`config.mk`:
```
export PLATFORM = asap7
export DESIGN_NAME = sdam_serial_tx
export DESIGN_NICKNAME = d
export VERILOG_FILES = /design/src/rtl/sdam_serial_tx.sv
export SDC_FILE = /design/constraint.sdc
export NUM_CORES = 1
export LEC_CHECK = 0
export ABC_AREA = 1
export ABC_CLOCK_PERIOD_IN_PS = 392
export BUFFER_PORTS_ARGS = -buffer_cell BUFx4_ASAP7_75t_R
export CAP_MARGIN = 20
export CORE_AREA = 1 1 13.7 13.9
export CORNER = BC
export CTS_CLUSTER_SIZE = 40
export DETAILED_ROUTE_END_ITERATION = 12
export DIE_AREA = 0 0 14.7 14.9
export GPL_ROUTABILITY_DRIVEN = 0
export PLACE_DENSITY = 0.85
export SLEW_MARGIN = 20
export SYNTH_ARGS = -nofsm -noshare
export SYNTH_HDL_FRONTEND = slang
export SYNTH_SLANG_ARGS = --single-unit
```
`constraint.sdc`:
```
# times in ps, capacitances in fF
create_clock -name clk -period 392 [get_ports clk]
set_input_delay 98 -clock clk [delete_from_list [all_inputs] [get_ports clk]]
set_output_delay 98 -clock clk [all_outputs]
set_load 1 [all_outputs]
```
`src/rtl/sdam_serial_tx.sv`:
```
// sdam_serial_tx: FIFO-buffered serializer emitting 27-slot scl/sda frames to the SDAM receiver.
module sdam_serial_tx #(
    parameter int CLK_DIV    = 4,
    parameter int FIFO_DEPTH = 4,
    parameter int GAP_BITS   = 1
) (
    input  logic                          clk,
    input  logic                          reset_n,
    input  logic                          in_valid,
    output logic                          in_ready,
    input  logic [7:0]                    in_addr,
    input  logic [15:0]                   in_data,
    output logic                          scl,
    output logic                          sda,
    output logic                          busy,
    output logic                          tx_done,
    output logic [$clog2(FIFO_DEPTH):0]   fifo_count
);
    localparam int AW = $clog2(FIFO_DEPTH);
    localparam int DW = $clog2(CLK_DIV + 1);
    localparam int GW = $clog2(GAP_BITS + 2);

    typedef enum logic [1:0] {IDLE, SEND, GAP} state_t;

    state_t          state, state_n;
    logic [DW-1:0]   div;
    logic [26:0]     sh, sh_n;
    logic [4:0]      slot, slot_n;
    logic [GW-1:0]   gap, gap_n;
    logic            sda_n, done_n, pop, push, wrap, fall, idle;
    logic [23:0]     mem [FIFO_DEPTH];
    logic [AW-1:0]   wr_ptr, rd_ptr;

    assign wrap     = div == DW'(CLK_DIV - 1);
    assign fall     = wrap && scl;
    assign in_ready = fifo_count != (AW + 1)'(FIFO_DEPTH);
    assign push     = in_valid && in_ready;
    assign busy     = state != IDLE;

    always_comb begin
        state_n = state;
        sh_n    = sh;
        slot_n  = slot;
        gap_n   = gap;
        sda_n   = sda;
        done_n  = 1'b0;
        pop     = 1'b0;
        idle    = 1'b0;
        if (fall) begin
            case (state)
                IDLE: idle = 1'b1;
                SEND: begin
                    if (slot == 5'd26) begin
                        done_n = 1'b1;
                        if (GAP_BITS > 0) begin
                            state_n = GAP;
                            gap_n   = '0;
                            sda_n   = 1'b1;
                        end else idle = 1'b1;
                    end else begin
                        sh_n   = sh >> 1;
                        sda_n  = sh[1];
                        slot_n = slot + 5'd1;
                    end
                end
                GAP: if (gap == GW'(GAP_BITS - 1)) idle = 1'b1; else gap_n = gap + 1'b1;
                default: idle = 1'b1;
            endcase
            // Frame start: an entry pushed on this very tick is not yet counted, so it waits a slot.
            if (idle) begin
                pop     = fifo_count != '0;
                state_n = pop ? SEND : IDLE;
                sh_n    = pop ? {1'b1, mem[rd_ptr], 2'b10} : sh;
                sda_n   = !pop;
                slot_n  = '0;
            end
        end
    end

    always_ff @(posedge clk or negedge reset_n)
        if (!reset_n) begin
            div        <= '0;
            scl        <= 1'b0;
            state      <= IDLE;
            sh         <= '0;
            slot       <= '0;
            gap        <= '0;
            sda        <= 1'b1;
            tx_done    <= 1'b0;
            wr_ptr     <= '0;
            rd_ptr     <= '0;
            fifo_count <= '0;
        end else begin
            div        <= wrap ? '0 : div + 1'b1;
            scl        <= scl ^ wrap;
            state      <= state_n;
            sh         <= sh_n;
            slot       <= slot_n;
            gap        <= gap_n;
            sda        <= sda_n;
            tx_done    <= done_n;
            wr_ptr     <= wr_ptr + AW'(push);
            rd_ptr     <= rd_ptr + AW'(pop);
            fifo_count <= fifo_count + (AW + 1)'(push) - (AW + 1)'(pop);
        end

    always_ff @(posedge clk)
        if (push) mem[wr_ptr] <= {in_data, in_addr};
endmodule

```
Yosys cells after proc, flatten, opt, wreduce, memory -nomap -nowiden
Memories as Yosys holds them, arrays and structs flattened.
Index checks and enable logic that the tools add are counted.
{ "totals": {"ramBits": 96, "out_inout_bits": 8, "input_bits": 27, "regBits": 49, "word_cells": 71, "memories": 1} }
{ "classes": {"n_eq_ne": 9, "reduce_logical": 14, "n_addsub": 7, "n_mux": 28, "bitwise": 1} }
{ "mem_list": {"columns": ["name", "depth", "word_bits", "read_ports", "rd_ports_with_merged_regs", "write_ports", "line", "source"], "rows": [
  ["mem", 4, 24, 1, 0, 1, "31", "logic [23:0] mem [FIFO_DEPTH];"]
]} }
{ "ops": {"columns": ["operator", "count"], "rows": [
  ["$mux W27", 4],
  ["$mux W5", 3],
  ["$mux W1", 13],
  ["$mux W2", 5],
  ["$reduce_and A4 Y1", 2],
  ["$reduce_bool A2 Y1", 4],
  ["$reduce_and A3 Y1", 2],
  ["$add A5 B1 Y5 const B", 1],
  ["$eq A5 B5 Y1 const B", 1],
  ["$add A2 B1 Y2", 2],
  ["$ne A2 B1 Y1 const B", 2],
  ["$ne A2 B2 Y1 const B", 2],
  ["$pmux W2 S2", 1],
  ["$add A3 B1 Y3", 1],
  ["$add A3 B1 Y3 const B", 1],
  ["$eq A3 B2 Y1 const B", 1],
  ["$mux W3", 1],
  ["$ne A3 B3 Y1 const B", 1],
  ["$reduce_bool A3 Y1", 1],
  ["$sub A3 B1 Y3", 1],
  ["$add A2 B1 Y2 const B", 1],
  ["$eq A2 B1 Y1 const B", 1],
  ["$eq A2 B2 Y1 const B", 1],
  ["$logic_and A1 B1 Y1", 2],
  ["other kinds (5)", 5]
]} }

Depth between registers and ports, before layout
Gate-level depths: netlist of the first run.
{ "depth": {"word_depth": 7, "depth_mapped": 11, "ltp_nobuf": 9} }

Least setup slack after synthesis of the first run
Ideal clock, no wire load.
{ "synth_timing": {"path_kind": "input-to-reg", "start": "in in_valid", "end": "mem mem[3][10]", "slack_ps": 171.0, "t_arrival_ps": 205.8, "cell_stages": 6, "t_required_ps": 376.8, "n_path_buf": 2, "setup_ps": 15.2, "path_cell_list": "OA21x2 NAND2x1 NOR2x1 BUFx3 BUFx3 AO21x1"} }
{ "synth_via": {"elab_chain_len": 3} }
{ "synth_rtl": {"columns": ["item", "line", "source"], "rows": [
  ["from (decl)", "9", "input logic in_valid,"],
  ["$logic_and A1 B1 Y1", "37", "assign push = in_valid && in_ready;"],
  ["$mux W1", "108", "if (push) mem[wr_ptr] <= {in_data, in_addr};"],
  ["$mux W1 (implied by the code)", "108", null],
  ["to (decl)", "31", null]
]} }
No other way between the ends.

Final worst setup path of the first run
{ "layout_timing": {"start": "reg fifo_count[1]", "end": "out in_ready"} }
{ "layout_via": {"elab_chain_len": 1} }
{ "layout_rtl": {"columns": ["item", "line", "source"], "rows": [
  ["from (decl)", "17", "output logic [$clog2(FIFO_DEPTH):0] fifo_count"],
  ["from (signal assigned)", "104", "fifo_count <= fifo_count + (AW + 1)'(push) - (AW + 1)'(pop);"],
  ["$ne A3 B3 Y1", "36", "assign in_ready = fifo_count != (AW + 1)'(FIFO_DEPTH);"],
  ["to (decl)", "10", "output logic in_ready,"]
]} }
No other way between the ends.

==> results of run 1 <==
cell type report:
cell class / instances / area, um^2 / share of cell area
multi-input cells: 503 / 50.9 / 0.444
flip-flops and latches: 144 / 46.2 / 0.403
clock buffers: 28 / 5.76 / 0.0502
repair buffers: 44 / 4.34 / 0.0379
well taps: 94 / 2.74 / 0.0239
inverters: 50 / 2.35 / 0.0205
tie cells: 48 / 2.10 / 0.0183
clock inverters: 4 / 0.321 / 0.00280
worst reg2reg max path, stage by stage, from the launching register on:
cell and delay [ps]:
DFFASRHQNx1_ASAP7_75t_R 61, INVx2_ASAP7_75t_R 11, NOR2x1_ASAP7_75t_R 13, NAND2x2_ASAP7_75t_R 11, NAND2x2_ASAP7_75t_R 12, BUFx3_ASAP7_75t_R 57, INVx1_ASAP7_75t_R 65, NAND2x1_ASAP7_75t_R 22
NOR2x1_ASAP7_75t_R 11, AO21x1_ASAP7_75t_R 18
flip-flops by register name (all words and copies together) (netlist names), 2 cells and up:
signal	flops
mem	96
gap	2
fifo_count	3
div	3
state	2
sh	26
wr_ptr	2
rd_ptr	2
slot	5
Yosys cell counts, types with 2 or more instances:
cell	count
NOR2x2_ASAP7_75t_R	3
NOR2x1_ASAP7_75t_R	92
BUFx2_ASAP7_75t_R	28
AND3x1_ASAP7_75t_R	2
AO21x1_ASAP7_75t_R	101
XOR2x2_ASAP7_75t_R	12
DFFASRHQNx1_ASAP7_75t_R	48
NAND2x1_ASAP7_75t_R	66
NAND2x2_ASAP7_75t_R	6
INVx1_ASAP7_75t_R	42
INVx2_ASAP7_75t_R	6
AOI21x1_ASAP7_75t_R	29
BUFx6f_ASAP7_75t_R	3
BUFx3_ASAP7_75t_R	14
AND2x2_ASAP7_75t_R	51
BUFx12f_ASAP7_75t_R	2
NAND3x1_ASAP7_75t_R	3
DFFHQNx1_ASAP7_75t_R	96
OA21x2_ASAP7_75t_R	51
OAI21x1_ASAP7_75t_R	55
OAI22x1_ASAP7_75t_R	27
metal layers:
layer  global-route usage  wire (um)  up-vias
M5                 0.0259         37        0
M6                      0          0        0
M2                  0.220        636     3546
M7                      0          0        -
M1                      -          -     2522
M3                  0.209        873      285
M4                 0.0294        131       41
where the power goes:
| group | switching (mW) | internal (mW) | leakage [nW] | total [mW] |
|---|---|---|---|---|
| combinational | 0.702 | 0.681 | 38.1 | 1.38 |
| clock | 0.221 | 0.413 | 5.70 | 0.633 |
| sequential | 0.193 | 0.995 | 19.8 | 1.19 |
| total | 1.12 | 2.09 | 63.7 | 3.20 |
layout by cell type, fill, tap and decap left out, types with 4 or more instances in the layout:
cell,count
AO21x1_ASAP7_75t_R,101
DFFHQNx1_ASAP7_75t_R,96
NOR2x1_ASAP7_75t_R,92
NAND2x1_ASAP7_75t_R,66
OAI21x1_ASAP7_75t_R,55
OA21x2_ASAP7_75t_R,51
AND2x2_ASAP7_75t_R,51
DFFASRHQNx1_ASAP7_75t_R,48
TIEHIx1_ASAP7_75t_R,48
INVx1_ASAP7_75t_R,42
BUFx4_ASAP7_75t_R,35
AOI21x1_ASAP7_75t_R,29
OAI22x1_ASAP7_75t_R,27
BUFx10_ASAP7_75t_R,16
XOR2x2_ASAP7_75t_R,12
BUFx3_ASAP7_75t_R,10
INVx2_ASAP7_75t_R,6
NAND2x2_ASAP7_75t_R,6
INVx3_ASAP7_75t_R,4
BUFx4f_ASAP7_75t_R,4
path summary, 6_finish.rpt:
path                                            end  slack [ps]  cells after the start
worst min-delay path              sh[1]$_DFFE_PN0P_          39                      1
worst max register to register  slot[3]$_DFFE_PN0P_         105                      9
max in group asynchronous           sda$_DFFE_PN1P_         293                      1
worst max-delay path                       in_ready         105                      4
worst min register to register    sh[1]$_DFFE_PN0P_          39                      1
min in group asynchronous         sh[8]$_DFFE_PN0P_          49                      1
per-stage QoR:
stage / cell area (um^2) / hold WS [ps] / power [mW]
after floorplan: 106 / 36.7 / 2.46
after global placement: 109 / 37.8 / 2.55
after detailed placement: 109 / 38.3 / 2.58
after CTS: 115 / 38.6 / 3.21
after global routing: 115 / 39.5 / 3.30
final: 115 / 38.5 / 3.20
cells by family after synthesis:
kind of cell	count (synthesis)	share of synthesized area
AO/OA/AOI/OAI	264	0.269
XOR/XNOR	13	0.0201
adder cells (fa/ha/maj)	1	0.00197
buffers and inverters	98	0.0644
flip-flops	144	0.445
other	1	0.000421
AND/OR/NAND/NOR	225	0.199
==> impl_summary.txt, run 1 <==
----------------------------------------------------
[Min path]
  Path category of the worst min-delay check ... reg2reg
  Worst hold start ... sh[1]$_DFFE_PN0P_

[Pwr]
  Largest voltage drop on the vdd net ... approximately 7800 uV
  Pwr Density ... 27900 mW/mm^2
  Static power due to leakage ... approximately 64 nW

[Floorplanning]
  Starting utilization of the core area ... 0.648
  Die area ... ~220 um^2
  Floorplan die height ... between 10 and 15 um
  Die width ... around 15 um
  Area of the core ... 160 um^2
  Count of standard-cell rows ... 47
  I/O pin count ... 35

[Synthesis]
  Ys Warns ... 1
  Post-synth top area cell ... DFFHQNx1_ASAP7_75t_R
  Mean cell area of the mapped netlist ... 0.139 um^2
  Sequential area share after synthesis ... 0.445
  Cells after Synth ... 746
  Area of the mapped netlist ... between 100 and 150 um^2
  Top cells by area in the synthesized netlist ... DFFHQNx1_ASAP7_75t_R (27%), DFFASRHQNx1_ASAP7_75t_R (18%), AO21x1_ASAP7_75t_R (8.5%)
  Post-synthesis cell type count ... 30
  Async S/R FF share, synth ... 0.333
  Fraction of synthesized cell area taken by the top area cell type ... 0.270
  Commonest register cell after synthesis ... DFFHQNx1_ASAP7_75t_R
  Number of synthesized register bits ... 144

[Worst setup path]
  Kind of cell adding the most delay to the critical path ... flip-flops
  CP required ... slightly below 300 ps
  Crit path from ... fifo_count[1]$_DFF_PN0_
  Worst path cell trace ... NAND2x1 -> INVx2 -> NAND2x2 -> BUFx4
  Crit Path Max Fanout ... 4
  Sort of element at the end of the critical path ... output port
  Worst reg2reg startpoint ... state[0]$_DFFE_PN0P_
  Buf/Inv on CP ... 2
  Type of the worst setup path ... reg2out
  Startpoint type of the worst setup path ... flop
  Arrival time at the worst endpoint ... 189 ps
  Slowest CP cell ... DFFASRHQNx1_ASAP7_75t_R
  Delay of the slowest cell on the worst path ... about 58 ps

[Placed design]
  Post-DP HPWL ... ~1100 um
  Quantity of I/O buffers inserted on ports ... 34
  Cell Count Post-Placement ... ~880
  Post-placement setup slack ... about 120 ps

[Drt]
  Post-DRT Antenna Nets ... 0
  Routed len/inst ... ~1.8 um
  Routed WL ... 1680 um
  Drt first pass iters ... 4
  Total via count after detailed routing ... around 6400
  DRC violations left ... 0
  Via-per-instance ratio ... 6.99
  Number of DRC violations after detailed-routing iteration 0 ... approximately 110

[STA]
  RSZ-0062 raised after global routing ... no
  Slew @ Worst Pin ... 165 ps
  Final setup TNS ... 0 ps
  Maximum frequency from static timing analysis ... between 3000 and 4000 MHz
  Fin Clk Skew ... a little under 4 ps
  Worst slew margin relative to its limit ... 0.484
  Time the worst path needs with I/O delays and setup ... between 200 and 300 ps
  Final worst setup slack ... about 110 ps
  Final-report setup violation count ... 0
  Max Slew Vio Count ... 0
  Final hold violations ... 0
  Final critical-path share of the clock period ... 0.732

[Clocking]
  Setup Buffers After CTS ... 0
  Depth of the CTS H-tree ... 4
  Insertion delay to the later sink of the worst-skew pair ... a little over 60 ps
  Hold bufs inserted after CTS ... 0
  Clock tree from TritonCTS ... done
  Maximum clock path buffer count ... 2
  Post-cts gate resize count ... 0
  Clock buffers created by TritonCTS ... 17
  Library cell used as clock root buffer ... BUFx4_ASAP7_75t_R
  Count of clock tree sinks ... between 100 and 150
  Worst-path clk slew ... 11 ps

[GRT]
  Gr ovfl total ... 0
  GR Util All Layers ... 0.0997
  Wire length of the first global-routing pass ... about 2900 um
  Maximum number of pins on one net before global-route repair ... 50
  Via count of the first global-routing pass ... between 6000 and 7000

[Outcome]
  Run status ... finished, final reports clean

[Finish]
  Count of fill cells added during filler insertion ... between 700 and 800
  Post-route insts no fill ... 915
  Inserted Diodes ... 0
  Post-layout net count ... approximately 840
  Proportion of layout cells with a drive suffix above 1 ... 0.255
  Layout area overhead ... 10.5%
  Share of the core filled with cells in the final layout ... 0.716

[Flow run]
  Number of max-capacitance violations reported ... 0

----------------------------------------------------
Note: power is estimated with default switching activity, not from simulation.
==> inputs of run 2 (changes only) <==
- ABC_CLOCK_PERIOD_IN_PS: 392 -> 240
- CORE_AREA: 1 1 13.7 13.9 -> 1 1 14.8 15
- DIE_AREA: 0 0 14.7 14.9 -> 0 0 15.8 16
- PLACE_DENSITY: 0.85 -> 0.77
- clock period: 392 -> 240 ps (I/O delays scaled with it)
==> run 2 against run 1 <==
  * The run now ends with negative setup slack unresolved
  * Critical endpoint is now slot[2]$_DFFE_PN0P_
  * Largest cell class unchanged
  * Die area up 15%
  * Critical path depth up 4
  * Critical path type is now reg2reg
  * Hold slack worse by 25 ps
  * Sequential cell count unchanged
==> impl_summary.txt, run 2 (same netlist as run 1, synthesis figures left out) <==
----------------------------------------------------
[Drt]
  Number of DRC violations after detailed-routing iteration 0 ... 157 (+45%)
  Drt first pass iters ... 3 (-1)
  DRC violations left ... 0 (unchanged)
  Routed len/inst ... 1.90 um (+3.5%)
  Total via count after detailed routing ... 6482 (+1.4%)
  Routed WL ... 1780 um (+6.1%)
  Post-DRT Antenna Nets ... 0 (unchanged)
  Via-per-instance ratio ... 6.91 (-1.1%)

[STA]
  Maximum frequency from static timing analysis ... 4110 MHz
  Final hold violations ... 0 (unchanged)
  Worst slew margin relative to its limit ... 0.627 (+0.143)
  Final-report setup violation count ... 2 (+2)
  Slew @ Worst Pin ... 120 ps (-45.7 ps)
  Time the worst path needs with I/O delays and setup ... about 240 ps
  RSZ-0062 raised after global routing ... no
  Final worst setup slack ... -3.34 ps (-109 ps)
  Final critical-path share of the clock period ... 1.01
  Max Slew Vio Count ... 0 (unchanged)
  Fin Clk Skew ... 5.28 ps (+1.32 ps)

[Worst setup path]
  Delay of the slowest cell on the worst path ... 54 ps (-3 ps)
  Arrival time at the worst endpoint ... 289 ps (+100 ps)
  Type of the worst setup path ... reg2reg
  Buf/Inv on CP ... 2 (unchanged)
  Worst path cell trace ... AND2x2 -> NAND2x2 -> NAND2x2 -> BUFx24 -> INVx2 -> NAND2x1 -> NOR2x1 -> AO21x1
  Slowest CP cell ... DFFASRHQNx1_ASAP7_75t_R
  Cell mode on critical path ... NAND2x2_ASAP7_75t_R
  CP required ... 286 ps (-8 ps)
  Crit Path Max Fanout ... 49 (+45)
  Kind of cell adding the most delay to the critical path ... simple AND/OR/NAND/NOR gates
  Number of cells on the worst reg-to-reg path ... 8 (-1)
  Startpoint type of the worst setup path ... flop
  Sort of element at the end of the critical path ... flop
  Worst path depth ... 8 (+4)

[Finish]
  Inserted Diodes ... 0 (unchanged)
  Count of fill cells added during filler insertion ... 906 (+23%)
  Commonest cells after routing, fill and taps aside ... AO21x1_ASAP7_75t_R (101), DFFHQNx1_ASAP7_75t_R (96), NOR2x1_ASAP7_75t_R (92)
  Proportion of layout cells with a drive suffix above 1 ... 0.269 (+0.0146)
  Largest reg by FF count ... mem
  Share of the core filled with cells in the final layout ... 0.615 (-0.100)
  Largest registers ... mem (96), sh (26), slot (5)
  Flip-flop count of the largest register, all copies and words added ... 96 (unchanged)
  Post-route insts no fill ... 938 (+2.5%)
  Most common cell after layout, fill and taps aside ... AO21x1_ASAP7_75t_R
  Layout area overhead ... 12.3%
  Area of the multi-input gates ... 50.9 um^2 (unchanged)
  Post-layout net count ... 851 (+1.8%)
  Area occupied by registers ... 46.2 um^2 (unchanged)

[Clocking]
  Insertion delay to the later sink of the worst-skew pair ... 64 ps (+2 ps)
  Worst-path clk slew ... 12 ps (about the same)
  Clock buffers created by TritonCTS ... 17 (unchanged)
  Clock tree from TritonCTS ... done
  Library cell used as clock root buffer ... BUFx4_ASAP7_75t_R
  Count of clock tree sinks ... 144 (unchanged)
  Maximum clock path buffer count ... 2 (unchanged)
  Depth of the CTS H-tree ... 4 (unchanged)

[Outcome]
  Violations in the final reports ... negative setup slack
  Run status ... finished, violations left

[Placed design]
  Post-placement setup slack ... 19.9 ps (-96.9 ps)
  Cell Count Post-Placement ... 902 (+2.2%)
  Post-DP HPWL ... 1180 um (+9.6%)
  Quantity of I/O buffers inserted on ports ... 34 (unchanged)

[Floorplanning]
  Starting utilization of the core area ... 0.548 (-0.100)
  Die width ... 15.8 um (+7.5%)
  Count of standard-cell rows ... 51 (+8.5%)
  Floorplan die height ... 16 um (+7.4%)
  Die area ... 253 um^2 (+15%)
  Area of the core ... 190 um^2 (+18%)
  I/O pin count ... 35 (unchanged)

[Pwr]
  Static power due to leakage ... 66.1 nW (+3.8%)
  Largest voltage drop on the vdd net ... 11900 uV (+53%)
  Pwr Density ... 45000 mW/mm^2 (+61%)

[GRT]
  Wire length of the first global-routing pass ... 2970 um (+3.7%)
  Via count of the first global-routing pass ... 6295 (+1.1%)
  Maximum number of pins on one net before global-route repair ... 51 (+2.0%)
  Gr ovfl total ... 0 (unchanged)
  GR Util All Layers ... 0.0893 (-0.0104)

[Flow run]
  Number of max-capacitance violations reported ... 0 (unchanged)

[Min path]
  Path category of the worst min-delay check ... in2async

----------------------------------------------------
==> run 2: cell types whose count changed in the layout (fill, tap and decap cells not counted), sizes merged <==
cell,before,now
BUF,72,82
INV,54,59
==> run 2: layout make-up <==
class / count / area share
Multi-Input combinational cell: 503 / 0.437
Sequential cell: 144 / 0.396
Timing Repair Buffer: 59 / 0.0550
Clock buffer: 23 / 0.0419
Tap cell: 102 / 0.0255
Inverter: 50 / 0.0202
Tie cell: 48 / 0.0180
Clock inverter: 9 / 0.00687
==> run 2: routing by layer <==
| layer | track usage | up-vias | wire (um) |
|---|---|---|---|
| M1 | - | 2552 | - |
| M2 | 0.192 | 3623 | 661 |
| M6 | 0 | 0 | 0 |
| M5 | 0.0175 | 0 | 31 |
| M3 | 0.195 | 269 | 966 |
| M7 | 0 | - | 0 |
| M4 | 0.0277 | 38 | 122 |
==> run 2: per-stage QoR <==
stage / hold slack (ps) / TNS [ps] / power [mW] / instance area, um^2
final: 13.5 / -4.65 / 5.25 / 117
after global placement: 38.4 / 0 / 4.22 / 111
after detailed placement: 39.0 / 0 / 4.27 / 111
after floorplan: 34.2 / 0 / 4.01 / 106
after global routing: 13.8 / 0 / 5.41 / 117
after CTS: 13.2 / 0 / 5.24 / 116
==> run 2: what timing repair did <==
item | 4_1_cts | 5_1_grt
setup buffers | 0 | 4
endpoints found under the setup margin | 0 | 6
hold buffers | 0 | 0
resized for setup | 0 | 1
==> run 2: final timing paths <==
kind,from,end,slack [ps]
hold reg to reg,div[0]$_DFF_PN0_,div[0]$_DFF_PN0_,39
setup reg to reg,gap[0]$_DFFE_PN0P_,slot[2]$_DFFE_PN0P_,-3
setup / recovery,gap[0]$_DFFE_PN0P_,slot[2]$_DFFE_PN0P_,-3
min in group clk,in_data[0],mem[1][8]$_DFFE_PP_,16
max in group asynchronous,reset_n,sda$_DFFE_PN1P_,186
hold / removal,reset_n,gap[1]$_DFFE_PN0P_,14
==> run 2: worst register-to-register path: cells and delay by family (launching register included) <==
kind,cells,stage delay [ps]
AND/OR/NAND/NOR,5,76
buffers and inverters,2,85
AO/OA/AOI/OAI,1,13
flip-flops,1,54
==> run 2: report_power, final <==
group	internal [mW]	total, mW	leakage, nW	switching, mW
Clock	0.598	0.981	5.30	0.382
Sequential	1.63	1.93	19.8	0.305
Combinational	1.15	2.34	41.0	1.19
==> inputs of run 3 (changes only) <==
- BUFFER_PORTS_ARGS: -buffer_cell BUFx4_ASAP7_75t_R -> not set
- CORE_AREA: 1 1 14.8 15 -> 1 1 14.6 14.8
- DIE_AREA: 0 0 15.8 16 -> 0 0 15.6 15.8
- DONT_BUFFER_PORTS: not set -> 1
==> run 3 against run 2 <==
  * The run now ends clean
  * Clock skew down 0.42 ps
  * Total power up 0.14%
  * Maximum frequency up 11%
  * Combinational power down 4%
  * First-iteration DRC count down 18%
  * Critical path depth down 1
  * Clock power up 9%
  * Die area down 2.5%
  * Hold slack worse by 1.6 ps
  * Setup slack better by 24 ps
  * Largest power group unchanged
  * Critical endpoint is now fifo_count[2]$_DFF_PN0_
  * Sequential share of layout area up 0.32 points
  * Highest routed layer unchanged
  * Largest cell class unchanged
==> impl_summary.txt, run 3 (same netlist as run 1, synthesis figures left out) <==
----------------------------------------------------
[Drt]
  Post-DRT Antenna Nets ... 0 (unchanged)
  Number of DRC violations after detailed-routing iteration 0 ... 128 (-18%)
  DRC violations left ... 0 (unchanged)
  Routed length on M2 ... 678 um (+2.6%)
  M4 WL ... 116 um (-4.9%)
  Drt first pass iters ... 4 (+1)
  Routed M3 length ... 912 um (-5.6%)
  Via-per-instance ratio ... 6.90 (-0.13%)
  Routed WL ... 1750 um (-1.6%)
  Routed len/inst ... 1.87 um (-1.3%)
  Total via count after detailed routing ... 6453 (-0.45%)

[Pwr]
  Static power due to leakage ... 64.5 nW (-2.3%)
  Largest voltage drop on the vdd net ... 12800 uV (+7.9%)
  Pwr Density ... 45400 mW/mm^2 (+0.96%)

[Finish]
  Share of the core filled with cells in the final layout ... 0.632 (+0.0171)
  Largest registers ... mem (96), sh (26), slot (5)
  Proportion of layout cells with a drive suffix above 1 ... 0.267 (-0.00207)
  Largest reg by FF count ... mem
  Post-layout net count ... 851 (unchanged)
  Flip-flop count of the largest register, all copies and words added ... 96 (unchanged)
  Inserted Diodes ... 0 (unchanged)
  Layout area overhead ... 11.4%
  Most common cell after layout, fill and taps aside ... AO21x1_ASAP7_75t_R
  Final design instance area without fill ... 116 um^2 (-0.81%)
  Commonest cells after routing, fill and taps aside ... AO21x1_ASAP7_75t_R (101), DFFHQNx1_ASAP7_75t_R (96), NOR2x1_ASAP7_75t_R (92)

[GRT]
  Wire length of the first global-routing pass ... 2920 um (-1.5%)
  Gr ovfl total ... 0 (unchanged)
  GR Util All Layers ... 0.0908 (+0.00151)
  Maximum number of pins on one net before global-route repair ... 51 (unchanged)
  Via count of the first global-routing pass ... 6128 (-2.7%)

[Clocking]
  Library cell used as clock root buffer ... BUFx4_ASAP7_75t_R
  Insertion delay to the later sink of the worst-skew pair ... 63 ps (about the same)
  Clock buffers created by TritonCTS ... 17 (unchanged)
  Count of clock tree sinks ... 144 (unchanged)
  Depth of the CTS H-tree ... 4 (unchanged)
  Post-cts gate resize count ... 0 (unchanged)
  Setup Buffers After CTS ... 0 (unchanged)
  Clock tree from TritonCTS ... done
  Hold bufs inserted after CTS ... 27 (+27)
  Maximum clock path buffer count ... 2 (unchanged)
  Worst-path clk slew ... 12 ps (about the same)

[STA]
  Final-layout worst hold slack ... 11.9 ps (-1.62 ps)
  Slew @ Worst Pin ... 167 ps (+47.1 ps)
  Worst slew margin relative to its limit ... 0.479 (-0.147)
  Final hold violations ... 0 (unchanged)
  Final worst setup slack ... 20.9 ps (+24.2 ps)
  Fin Clk Skew ... 4.87 ps (-0.415 ps)
  Maximum frequency from static timing analysis ... 4560 MHz (+11%)
  Final setup TNS ... 0 ps (+4.65 ps)
  Final critical-path share of the clock period ... 0.913 (-0.101)
  Time the worst path needs with I/O delays and setup ... 219 ps (-24.2 ps)
  RSZ-0062 raised after global routing ... no
  Final-report setup violation count ... 0 (-2)
  Max Slew Vio Count ... 0 (unchanged)

[Worst setup path]
  Startpoint type of the worst setup path ... flop
  Sort of element at the end of the critical path ... flop
  Register-to-register setup slack ... 21 ps (+24 ps)
  Crit Path Max Fanout ... 6 (-88%)
  Number of cells on the worst reg-to-reg path ... 7 (-1)
  Worst reg2reg startpoint ... div[0]$_DFF_PN0_
  Arrival time at the worst endpoint ... 266 ps (-23 ps)
  CP required ... 287 ps (about the same)
  Type of the worst setup path ... reg2reg
  FF-to-FF End ... fifo_count[2]$_DFF_PN0_

[Outcome]
  Run status ... finished, final reports clean

[Floorplanning]
  Count of standard-cell rows ... 50 (-2.0%)
  I/O pin count ... 35 (unchanged)
  Area of the core ... 183 um^2 (-3.5%)
  Die width ... 15.6 um (-1.3%)
  Starting utilization of the core area ... 0.568 (+0.0199)
  Floorplan die height ... 15.8 um (-1.2%)
  Die area ... 246 um^2 (-2.5%)

[Min path]
  Number of cells traversed by the worst hold path ... 2
  Path category of the worst min-delay check ... in2reg
  End of the worst hold path ... mem[1][4]$_DFFE_PP_
  Worst hold start ... in_addr[4]

[Placed design]
  Post-DP HPWL ... 1110 um (-5.9%)
  Post-placement setup slack ... 22.9 ps (+2.95 ps)
  Placed cell areas ... 107 um^2 (-3.7%)
  Quantity of I/O buffers inserted on ports ... 0 (-100%)

[Flow run]
  Number of max-capacitance violations reported ... 0 (unchanged)

----------------------------------------------------
run 3: changes by cell type in the layout (fill, tap and decap cells not counted), sizes merged:
| cell | before | now |
|---|---|---|
| INV | 59 | 54 |
| BUF | 82 | 86 |
run 3: critical path, stage by stage (launching register included):
cell and delay, ps:
DFFASRHQNx1_ASAP7_75t_R 53, NOR2x2_ASAP7_75t_R 19, NAND3x2_ASAP7_75t_R 17, INVx1_ASAP7_75t_R 27, AOI21x1_ASAP7_75t_R 17, OA21x2_ASAP7_75t_R 22, FAx1_ASAP7_75t_R 18, XOR2x2_ASAP7_75t_R 30
run 3: metrics by stage:
step	total power, mW	std cells
6_report	5.25	935
5_1_grt	5.42	935
4_1_cts	5.26	922
3_5_place_dp	4.18	864
3_3_place_gp	4.14	864
2_1_floorplan	4.01	793
run 3: layout make-up:
class                           instances  area (um^2)
Clock buffer                           27         5.92
Timing Repair Buffer                   59         4.99
Fill cell                             900         67.3
Tap cell                              100         2.92
Inverter                               50         2.35
Tie cell                               48         2.10
Multi-Input combinational cell        503         50.9
Sequential cell                       144         46.2
Clock inverter                          4        0.321
run 3: routing by layer:
layer,track usage,vias up,part of all wire
M7,0,-,0
M6,0,0,0
M5,0.0238,0,0.026
M4,0.0235,39,0.066
M3,0.193,270,0.52
M2,0.202,3593,0.39
M1,-,2551,-
run 3: how the worst max path moves through the flow:
stage | slack, ps | end | start | cells past startpoint
CTS | 20 | fifo_count[2]$_DFF_PN0_ | div[0]$_DFF_PN0_ | 7
floorplan | 20 | fifo_count[2]$_DFF_PN0_ | fifo_count[1]$_DFF_PN0_ | 8
finish | 21 | fifo_count[2]$_DFF_PN0_ | div[0]$_DFF_PN0_ | 7
global route | 13 | fifo_count[2]$_DFF_PN0_ | div[0]$_DFF_PN0_ | 7
global placement | 29 | fifo_count[2]$_DFF_PN0_ | div[0]$_DFF_PN0_ | 7
detailed placement | 23 | fifo_count[2]$_DFF_PN0_ | div[0]$_DFF_PN0_ | 7
run 3: power by group:
group / total (mW) / switching [mW] / leakage (nW) / internal [mW]
combinational: 2.25 / 1.16 / 38.8 / 1.09
clock: 1.07 / 0.363 / 5.94 / 0.705
sequential: 1.94 / 0.311 / 19.8 / 1.63
total: 5.25 / 1.83 / 64.5 / 3.42
